$ cat config.mk
export PLATFORM = asap7
export DESIGN_NAME = axis_stream_fifo
export DESIGN_NICKNAME = d
export VERILOG_FILES = /design/src/rtl/axis_stream_fifo.sv
export SDC_FILE = /design/constraint.sdc
export NUM_CORES = 1
export LEC_CHECK = 0
export BUFFER_PORTS_ARGS = -buffer_cell BUFx2_ASAP7_75t_R
export CORE_ASPECT_RATIO = 1.1
export CORE_MARGIN = 1
export CORE_UTILIZATION = 45
export CORNER = TC
export DETAILED_ROUTE_END_ITERATION = 8
export PLACE_DENSITY = 0.65
export SLEW_MARGIN = 30
export SYNTH_ARGS = -nofsm -noshare
export SYNTH_HDL_FRONTEND = slang
export SYNTH_SLANG_ARGS = --single-unit
$ cat constraint.sdc
# times in ps, capacitances in fF
create_clock -name clk -period 1010 [get_ports clk]
set_input_delay 151.5 -clock clk [delete_from_list [all_inputs] [get_ports clk]]
set_output_delay 151.5 -clock clk [all_outputs]
set_load 0.5 [all_outputs]
$ cat src/rtl/axis_stream_fifo.sv
// DEPTH-entry first-word-fall-through AXI-stream FIFO for the systolic datapath.
// Optional packet mode withholds the master side until a whole frame is stored.
module axis_stream_fifo #(
    parameter int N           = 4,
    parameter int DATA_WIDTH  = 8,
    parameter int DEPTH       = 8,
    parameter int PACKET_MODE = 0,
    parameter int AF_THRESH   = 6
) (
    input  logic                         clk,
    input  logic                         reset,
    input  logic [N*DATA_WIDTH-1:0]      s_tdata,
    input  logic                         s_tvalid,
    input  logic                         s_tlast,
    output logic                         s_tready,
    output logic [N*DATA_WIDTH-1:0]      m_tdata,
    output logic                         m_tvalid,
    output logic                         m_tlast,
    input  logic                         m_tready,
    output logic [$clog2(DEPTH+1)-1:0]   level,
    output logic [$clog2(DEPTH+1)-1:0]   frames,
    output logic                         almost_full
);

    localparam int W  = N * DATA_WIDTH;
    localparam int LW = $clog2(DEPTH + 1);
    localparam int PW = $clog2(DEPTH);

    localparam logic [LW-1:0] FULL_LVL = LW'(DEPTH);
    localparam logic [LW-1:0] AF_LVL   = LW'(AF_THRESH);
    localparam logic [LW-1:0] ONE_LVL  = LW'(1);
    localparam logic [PW-1:0] ONE_PTR  = PW'(1);

    generate
        if ((DEPTH < 2) || ((DEPTH & (DEPTH - 1)) != 0)) begin : g_bad_depth
            $error("axis_stream_fifo: DEPTH must be a power of two >= 2");
        end
        if ((AF_THRESH < 1) || (AF_THRESH > DEPTH)) begin : g_bad_thresh
            $error("axis_stream_fifo: AF_THRESH must lie in 1..DEPTH");
        end
    endgenerate

    logic [W:0]    mem [DEPTH];
    logic [PW-1:0] wr_ptr;
    logic [PW-1:0] rd_ptr;
    logic [W:0]    head;
    logic          push;
    logic          pop;
    logic          push_last;
    logic          pop_last;
    logic          not_empty;

    assign s_tready  = (level != FULL_LVL) & ~reset;
    assign push      = s_tvalid & s_tready;
    assign pop       = m_tvalid & m_tready;
    assign push_last = push & s_tlast;
    assign pop_last  = pop & m_tlast;

    assign head    = mem[rd_ptr];
    assign m_tdata = head[W-1:0];
    assign m_tlast = head[W];

    assign not_empty   = (level != '0);
    assign almost_full = (level >= AF_LVL);

    // Full override keeps frames longer than DEPTH from deadlocking
    generate
        if (PACKET_MODE != 0) begin : g_pkt
            assign m_tvalid = not_empty &
                              ((frames != '0) | (level == FULL_LVL));
        end else begin : g_stream
            assign m_tvalid = not_empty;
        end
    endgenerate

    always_ff @(posedge clk) begin
        if (push) begin
            mem[wr_ptr] <= {s_tlast, s_tdata};
        end
    end

    always_ff @(posedge clk) begin
        if (reset) begin
            wr_ptr <= '0;
            rd_ptr <= '0;
        end else begin
            if (push) begin
                wr_ptr <= wr_ptr + ONE_PTR;
            end
            if (pop) begin
                rd_ptr <= rd_ptr + ONE_PTR;
            end
        end
    end

    always_ff @(posedge clk) begin
        if (reset) begin
            level <= '0;
        end else begin
            unique case ({push, pop})
                2'b10:   level <= level + ONE_LVL;
                2'b01:   level <= level - ONE_LVL;
                default: level <= level;
            endcase
        end
    end

    always_ff @(posedge clk) begin
        if (reset) begin
            frames <= '0;
        end else begin
            unique case ({push_last, pop_last})
                2'b10:   frames <= frames + ONE_LVL;
                2'b01:   frames <= frames - ONE_LVL;
                default: frames <= frames;
            endcase
        end
    end

endmodule

==> results of run 1 <==
-- layer usage --
metal	wire length (µm)	share of wire, %	track usage, %
M5	99	2.7	1.99
M4	243	6.6	1.91
M3	1760	48	17.4
M2	1600	43	21.6
M7	0	0	0
M6	0	0	0
-- critical path: cells and delay by family (launching register included) --
kind            cells  cell delay, ps
buf+inv             4             157
flops               1             120
compound gates      3              84
simple gates        1              15
-- worst min path at each step --
stage	start	to	slack, ps
floorplan	mem[1][17]	mem[1][17]	66
finish	rd_ptr[1]	flip-flop	67
CTS	mem[1][17]	mem[1][17]	67
global route	mem[1][17]	mem[1][17]	69
global placement	rd_ptr[1]	flip-flop	67
detailed placement	mem[1][17]	mem[1][17]	67
-- cell families after synthesis --
| family | after synthesis | synth area share [%] |
|---|---|---|
| compound gates | 480 | 25.1 |
| buf+inv | 229 | 7.26 |
| flops | 281 | 43.8 |
| xor+xnor | 5 | 0.428 |
| fa+ha+maj | 2 | 0.218 |
| simple gates | 493 | 23.3 |
-- through the flow --
| stage | setup WS, ps | area, µm² | std cells |
|---|---|---|---|
| floorplan | 593 | 187 | 1490 |
| global placement | 352 | 191 | 1632 |
| detailed placement | 422 | 193 | 1642 |
| CTS | 374 | 201 | 1693 |
| global route | 356 | 202 | 1695 |
| finish | 373 | 202 | 1695 |
-- final cells by class --
type	count	area, µm²	share of cell area (%)
well taps	156	4.55	2.26
clock buffers	51	8.09	4.01
flip-flops and latches	281	82.0	40.7
repair buffers	110	10.1	5.00
multi-input cells	980	91.7	45.5
inverters	117	5.16	2.56
-- power by group --
group          switching [mW]  leakage, nW  internal, mW
Sequential             0.0684         62.1         0.467
Combinational           0.197          107         0.289
Clock                   0.113         10.9         0.151
-- flip-flops by register name, summed over array words and instances (netlist names), named ones only --
name and cells:
frames 4, level 4, mem 264, rd_ptr 3, wr_ptr 3
-- layout by cell type (no fill, tap or decap), types with 33 or more instances in the layout --
| master | n |
|---|---|
| AO21x1 | 302 |
| BUFx2 | 84 |
| DFFHQNx1 | 279 |
| INVx1 | 114 |
| NAND2x1 | 106 |
| NOR2x1 | 267 |
| OA211x2 | 102 |
| OA21x2 | 36 |
| OAI21x1 | 33 |
| OR2x2 | 37 |
| OR3x1 | 39 |
==> impl_metrics.json, run 1 <==
{
  "outcome": "completed",
  "synth_top_cells_by_area": "DFFHQNx1, AO21x1, NOR2x1, OA211x2, NAND2x1",
  "drt_pre_antenna_iters": 4,
  "cap_violations": 0,
  "die-area_um2": 502,
  "synth_seq_cells": 281,
  "drive_gt1_share_pct": 23.5,
  "grt_setup_unrepaired": "false",
  "synth.most_common_cell": "AO21x1",
  "yosysWarnings": 1,
  "drv_slew": 0,
  "ctsLongestPathBuffers": 3,
  "cts_resized": 0,
  "hold_depth": 2,
  "die_y_um": 23.4,
  "fin_nets": 1563,
  "synthToLayoutAreaGrowth_pct": 7.67,
  "crit_end": "m_tdata[20]",
  "end_kind": "output pin",
  "hold_viol": 0,
  "fin_skew_ps": 6.32,
  "grt_pass1_wl_mm": 5.82,
  "ir_drop_uv": 1570,
  "r2r_slack_ps": 492,
  "drt-wirelength-per-cell_um": 2.18,
  "die_w_um": 21.5,
  "io_pins": 81,
  "holdCritPathClass": "reg -> reg",
  "coreArea_um2": 408,
  "synth.top_cell.area_share_pct": 43.8,
  "cp_slowest_cell": "DFFHQNx3",
  "synth_ff_type": "DFFHQNx1",
  "reg2reg_to": "frames[1]",
  "cp-start-kind": "flip-flop",
  "fill_cells": 2153,
  "clock_latency_ps": 93,
  "holdWs_ps": 67.5,
  "rows": 78,
  "p_leak_nw": 180,
  "synth_common_cells": "AO21x1, DFFHQNx1, NOR2x1",
  "grt_max_degree": 92,
  "diodes": 0,
  "max-slew-margin-rel_pct": 40.5,
  "critPathMaxFanout": 44,
  "worstMarginPinSlew_ps": 190,
  "via_per_inst": 7.22,
  "cts_max_level": 2,
  "period_needed_ps": 637,
  "crit_top_cell": "BUFx16f",
  "root_buffer": "BUFx4",
  "finalPower_mw": 1.29,
  "clock-sinks": 281,
  "cp_data_required_time_ps": 859,
  "grt_pass1_vias": 11300,
  "gp_congestion": 0.530,
  "dp.final_hpwl_mm": 2.29,
  "drt_iter0_drc": 279,
  "synth_top_area_cell": "DFFHQNx1",
  "place.port_buffers": 80,
  "cts_tree": "done",
  "yosysSeqAreaShare_pct": 43.8,
  "clk_pin_slew_ps": 16,
  "reg2reg_depth": 12,
  "ant_nets": 0,
  "wirelength_mm": 3.70,
  "synth.distinct_cells": 30,
  "syn_inst": 1490,
  "fmax_ghz": 1.57,
  "finalCritPeriodShare_pct": 63.1,
  "finalSetupViolCount": 0,
  "avgSynthCellArea_um2": 0.126,
  "grt-ovfl-total": 0,
  "pwr_density_cell_mw_per_mm2": 6380,
  "hold_buffers": 0,
  "initial_core_util_pct": 45.9,
  "vias": 12200,
  "worstSetupPathType": "reg -> out",
  "syn_area_um2": 187,
  "synthArstFlopShare_pct": 0,
  "setup-tns-final_ps": 0,
  "postLayoutCoreUtil_pct": 49.4,
  "drcViolationCount": 0,
  "worstPathCellList": "BUFx3 -> BUFx16f -> BUFx16f -> NAND2x1 -> OA211x2 -> AO21x1 -> OA21x2 -> BUFx2",
  "crit_path_max_incr_delay_ps": 120,
  "synth_nets": 1529,
  "grt_usage_pct": 8.78,
  "cts_buffers": 34,
  "post-cts-setup-buffers": 0,
  "arrival_ps": 486
}
Note: power is estimated with default switching activity, not from simulation.
==> run 2, diff against run 1 <==
==> constraint.sdc (replaced) <==
# times in ps, capacitances in fF
create_clock -name clk -period 620 [get_ports clk]
set_input_delay 93 -clock clk [delete_from_list [all_inputs] [get_ports clk]]
set_output_delay 93 -clock clk [all_outputs]
set_load 0.5 [all_outputs]
==> run 2 against run 1 <==
Net effect:
- cell count hardly changed
- critical path type unchanged
- first-iteration DRC count is 27% higher
- largest power group unchanged
- critical endpoint is now m_tdata[28]
- sequential share of layout area up 0.082 points
- die area stayed put
- clock skew decreased by 0.81 ps
==> impl_metrics.json, run 2 (synthesis gave the netlist of run 1 again) <==
{
  "outcome": "completed",
  "ctsLongestPathBuffers": 3,
  "cts_max_level": 2,
  "drv_slew": 0,
  "post-cts-setup-buffers": 0,
  "die_y_um": 23.4,
  "grt-ovfl-total": 0,
  "io_pins": 81,
  "max-slew-margin-rel_pct": 38.9,
  "period_needed_ps": 561,
  "die-area_um2": 502,
  "switching_share_pct": 29.5,
  "largest_reg_flops": 264,
  "critPathMaxFanout": 98,
  "dr_wl_m4_um": 237,
  "grt_max_degree": 136,
  "p_clk_share_pct": 20.3,
  "cts_tree": "done",
  "top_regs": "mem: 264 flops, frames: 4 flops, level: 4 flops",
  "worstMarginPinSlew_ps": 195,
  "ant_nets": 0,
  "drt_pre_antenna_iters": 4,
  "fin_skew_ps": 5.51,
  "pwr_density_cell_mw_per_mm2": 10300,
  "p_seq_share_pct": 42.1,
  "finalSetupViolCount": 0,
  "vias": 12000,
  "cap_violations": 0,
  "clock-sinks": 281,
  "grt_pass1_wl_mm": 5.55,
  "arrival_ps": 468,
  "ir_drop_uv": 2790,
  "diodes": 0,
  "p_leak_nw": 179,
  "clock_latency_ps": 92,
  "r2r_slack_ps": 113,
  "grt_setup_unrepaired": "false",
  "hold_buffers": 0,
  "via_per_inst": 7.06,
  "grt_pass1_vias": 11100,
  "setup-tns-final_ps": 0,
  "drcViolationCount": 0,
  "end_kind": "output pin",
  "cp_data_required_time_ps": 527,
  "synthToLayoutAreaGrowth_pct": 7.45,
  "holdCritPathClass": "in -> reg",
  "place.port_buffers": 80,
  "coreArea_um2": 408,
  "cts_buffers": 35,
  "initial_core_util_pct": 45.9,
  "fill_cells": 2112,
  "dp.final_hpwl_mm": 2.00,
  "gp_congestion": 0.529,
  "drt_iter0_drc": 354,
  "reg2reg_to": "frames[1]",
  "crit_end": "m_tdata[28]",
  "worstSetupPathType": "reg -> out",
  "drive_gt1_share_pct": 23.4,
  "grt_usage_pct": 8.33,
  "cp-start-kind": "flip-flop",
  "clk_pin_slew_ps": 15,
  "rows": 78,
  "reg2reg_depth": 11,
  "die_w_um": 21.5,
  "fin_nets": 1559,
  "wirelength_mm": 3.50,
  "wl_m2_mm": 1.52,
  "mostFrequentLayoutCells": "AO21x1, DFFHQNx1, NOR2x1, INVx1, NAND2x1",
  "holdWs_ps": 31.8,
  "drt-wirelength-per-cell_um": 2.06,
  "layout_commonest_cell": "AO21x1",
  "hold_viol": 0,
  "root_buffer": "BUFx4",
  "cts_resized": 0,
  "switching_power_mw": 0.611,
  "wl_m3_mm": 1.62,
  "intPower_mw": 1.46,
  "power_frac_comb_pct": 37.6,
  "fmax_ghz": 1.78,
  "finalCritPeriodShare_pct": 90.5,
  "regMostFlops": "mem"
}
==> run 2: cell types whose count changed in the layout (fill, tap and decap cells not counted), moves of 2 or more <==
cell     previous run  this run
BUFx2              84        95
BUFx6f              7         2
BUFx12f             1         3
BUFx3              17        14
BUFx4f              4         2
BUFx10              7         5
==> run 2: power by group through the flow <==
stage,logic (mW),registers [mW],clock network [mW]
after floorplan,0.668,0.867,0
after global routing,0.825,0.881,0.446
after detailed placement,0.779,0.890,0
after CTS,0.783,0.874,0.427
after global placement,0.769,0.890,0
final,0.779,0.873,0.421
==> run 2: cell type report <==
cell class / instances / area (µm²) / share of cell area (%)
repair buffers: 105 / 9.74 / 4.84
inverters: 117 / 5.15 / 2.56
clock buffers: 57 / 8.05 / 4.00
multi-input cells: 980 / 91.7 / 45.6
well taps: 156 / 4.55 / 2.26
flip-flops and latches: 281 / 82.0 / 40.8
==> run 2: worst max-delay path: stages (launching register included) <==
cell and delay, ps:
DFFHQNx3 113, BUFx6f 72, OA211x2 76, OR3x1 30, OA21x2 19, BUFx2 19
==> run 2: layer usage <==
metal / vias to the layer above / global-route usage (%) / part of all wire [%]
M7: - / 0 / 0
M6: 0 / 0 / 0
M5: 0 / 2.37 / 3.4
M4: 94 / 2.10 / 6.8
M3: 418 / 16.2 / 46
M2: 6471 / 20.1 / 44
M1: 4991 / - / -
==> run 2: worst min path at each step <==
stage | startpoint | to | slack [ps] | depth (start not counted)
CTS | s_tdata[25] | mem[5][25] | 26 | 2
detailed placement | rd_ptr[1] | flip-flop | 68 | 2
finish | s_tdata[29] | mem[0][29] | 32 | 2
global placement | rd_ptr[0] | flip-flop | 68 | 2
global route | s_tdata[29] | mem[0][29] | 25 | 2
floorplan | mem[1][17] | mem[1][17] | 66 | 2
==> run 2: through the flow <==
stage               utilization [%]  cell area, µm²  power (mW)  instances  setup WS (ps)
floorplan                         -             187        1.54       1490            250
global placement               46.8             191        1.66       1632            122
detailed placement             47.0             192        1.67       1634            113
CTS                            48.9             200        2.08       1691           58.4
global route                   49.3             201        2.15       1696           42.6
finish                         49.3             201        2.07       1696           59.1
==> run 3, diff against run 2 <==
--- a/config.mk
+++ b/config.mk
@@ -5,6 +5,7 @@
 export SDC_FILE = /design/constraint.sdc
 export NUM_CORES = 1
 export LEC_CHECK = 0
+export ABC_AREA = 1
 export BUFFER_PORTS_ARGS = -buffer_cell BUFx2_ASAP7_75t_R
 export CORE_ASPECT_RATIO = 1.1
 export CORE_MARGIN = 1
==> run 3 against run 2 <==
Net effect:
- die area shrank 1.9%
- cell count shrank 5.7%
- clock power grew 12%
- non-clock buffer count shrank 18
==> impl_metrics.json, run 3 <==
{
  "synthArstFlopShare_pct": 0,
  "arrival_ps": 422,
  "pwr_density_cell_mw_per_mm2": 9920,
  "root_buffer": "BUFx4",
  "avgSynthCellArea_um2": 0.131,
  "hold_buffers": 0,
  "syn_inst": 1403,
  "gp_congestion": 0.525,
  "fin_nets": 1457,
  "setup-tns-final_ps": 0,
  "cp-start-kind": "flip-flop",
  "regMostFlops": "mem",
  "placed_area_um2": 183,
  "worstSetupPathType": "reg -> out",
  "cp_data_required_time_ps": 527,
  "synth_seq_cells": 281,
  "synth_common_cells": "AO21x1, DFFHQNx1, NOR2x1",
  "die-area_um2": 492,
  "ir_drop_uv": 2780,
  "grt_pass1_wl_mm": 5.61,
  "clock-sinks": 281,
  "switching_power_mw": 0.550,
  "worstPathCellList": "INVx3 -> BUFx3 -> AO21x1 -> AO21x1 -> AO21x1 -> NAND2x1 -> BUFx2",
  "synthToLayoutAreaGrowth_pct": 5.13,
  "intPower_mw": 1.36,
  "mostFrequentLayoutCells": "AO21x1, DFFHQNx1, NOR2x1, BUFx2, NAND2x1",
  "p_clk_share_pct": 24.7,
  "place.port_buffers": 80,
  "synth_top_cells_by_area": "DFFHQNx1, AO21x1, NOR2x1, NAND2x1, BUFx2",
  "syn_area_um2": 183,
  "grt_max_degree": 137,
  "io_pins": 81,
  "ctsLongestPathBuffers": 3,
  "hold_viol": 0,
  "path_buf_inv": 3,
  "clk_pin_slew_ps": 14,
  "cp_slowest_cell": "INVx3",
  "grt_usage_pct": 8.70,
  "finalPower_mw": 1.91,
  "holdWs_ps": 19.1,
  "synth_top_area_cell": "DFFHQNx1",
  "crit_family": "buffers and inverters",
  "holdCritPathClass": "in -> reg",
  "cap_violations": 0,
  "synth.top_cell.area_share_pct": 44.7,
  "ant_nets": 0,
  "diodes": 0,
  "cts_resized": 0,
  "vias": 11800,
  "switching_share_pct": 28.8,
  "finalCritPeriodShare_pct": 83.0,
  "fill_cells": 2047,
  "critPathMaxFanout": 62,
  "coreArea_um2": 405,
  "drt_iter0_drc": 224,
  "post-cts-setup-buffers": 0,
  "drcViolationCount": 0,
  "synth.distinct_cells": 27,
  "postLayoutCellArea_um2": 193,
  "p_leak_nw": 167,
  "largest_reg_flops": 264,
  "cts_max_level": 2,
  "dp.final_hpwl_mm": 1.86,
  "grt_pass1_vias": 10900,
  "grt_setup_unrepaired": "false",
  "crit_top_cell": "AO21x1",
  "yosysSeqAreaShare_pct": 44.7,
  "top_regs": "mem: 264 flops, frames: 4 flops, level: 4 flops",
  "cts_buffers": 36,
  "grt-ovfl-total": 0,
  "drt-wirelength-per-cell_um": 2.23,
  "via_per_inst": 7.36,
  "max-slew-margin-rel_pct": 30.9,
  "outcome": "completed",
  "finalSetupViolCount": 0,
  "yosysWarnings": 1,
  "p_seq_share_pct": 42.4,
  "initial_core_util_pct": 45.3,
  "crit_path_max_incr_delay_ps": 76,
  "drive_gt1_share_pct": 14.3,
  "drt_pre_antenna_iters": 4,
  "cts_tree": "done",
  "wirelength_mm": 3.57,
  "clock_latency_ps": 93,
  "end_kind": "output pin",
  "fin_skew_ps": 5.41,
  "final_cells": 1600,
  "synth_ff_type": "DFFHQNx1",
  "fmax_ghz": 1.94,
  "die_y_um": 23.2,
  "die_w_um": 21.3,
  "drv_slew": 0,
  "synth.most_common_cell": "AO21x1",
  "layout_commonest_cell": "AO21x1",
  "power_frac_comb_pct": 32.9,
  "rows": 78,
  "synth_nets": 1442,
  "period_needed_ps": 515,
  "worstMarginPinSlew_ps": 221,
  "dp.cells": 1536
}
run 3: power by group through the flow:
| stage | logic (mW) | registers (mW) | clock network, mW |
|---|---|---|---|
| 4_1_cts | 0.636 | 0.813 | 0.478 |
| 3_5_place_dp | 0.633 | 0.829 | 0 |
| 5_1_grt | 0.668 | 0.819 | 0.497 |
| 3_3_place_gp | 0.631 | 0.830 | 0 |
| 2_1_floorplan | 0.530 | 0.822 | 0 |
| 6_report | 0.629 | 0.812 | 0.472 |
run 3: kinds of logic after synthesis:
family | after synthesis | share of synthesized area, %
compound gates | 619 | 30.2
flops | 281 | 44.7
buf+inv | 141 | 6.99
fa+ha+maj | 2 | 0.223
simple gates | 360 | 17.9
run 3: layout make-up:
class / count / area, µm² / share of cell area, %
inverters: 31 / 1.44 / 0.749
repair buffers: 87 / 6.56 / 3.40
clock inverters: 1 / 0.321 / 0.166
flip-flops and latches: 281 / 82.0 / 42.5
multi-input cells: 981 / 88.7 / 46.0
well taps: 156 / 4.55 / 2.36
clock buffers: 63 / 9.32 / 4.83
run 3: layer usage:
| layer | GRT usage (%) | share of wire (%) | routed length, µm |
|---|---|---|---|
| M7 | 0 | 0 | 0 |
| M6 | 0 | 0 | 0 |
| M3 | 17.3 | 47 | 1670 |
| M2 | 20.9 | 42 | 1510 |
| M5 | 2.02 | 2.8 | 101 |
| M4 | 2.23 | 7.8 | 279 |
run 3: stage by stage:
stage / setup slack, ps / utilization [%]
after floorplan: 276 / -
after global placement: 196 / 45.2
after detailed placement: 191 / 45.2
after CTS: 98.7 / 47.6
after global routing: 83.2 / 47.6
final: 105 / 47.6
run 3: worst paths after layout:
check,from,endpoint,slack (ps),depth (start not counted)
setup / recovery,flip-flop,m_tdata[28],105,7
hold / removal,reset,frames[1],19,2
setup reg to reg,flip-flop,frames[2],174,12
hold reg to reg,rd_ptr[2],rd_ptr[2],70,2
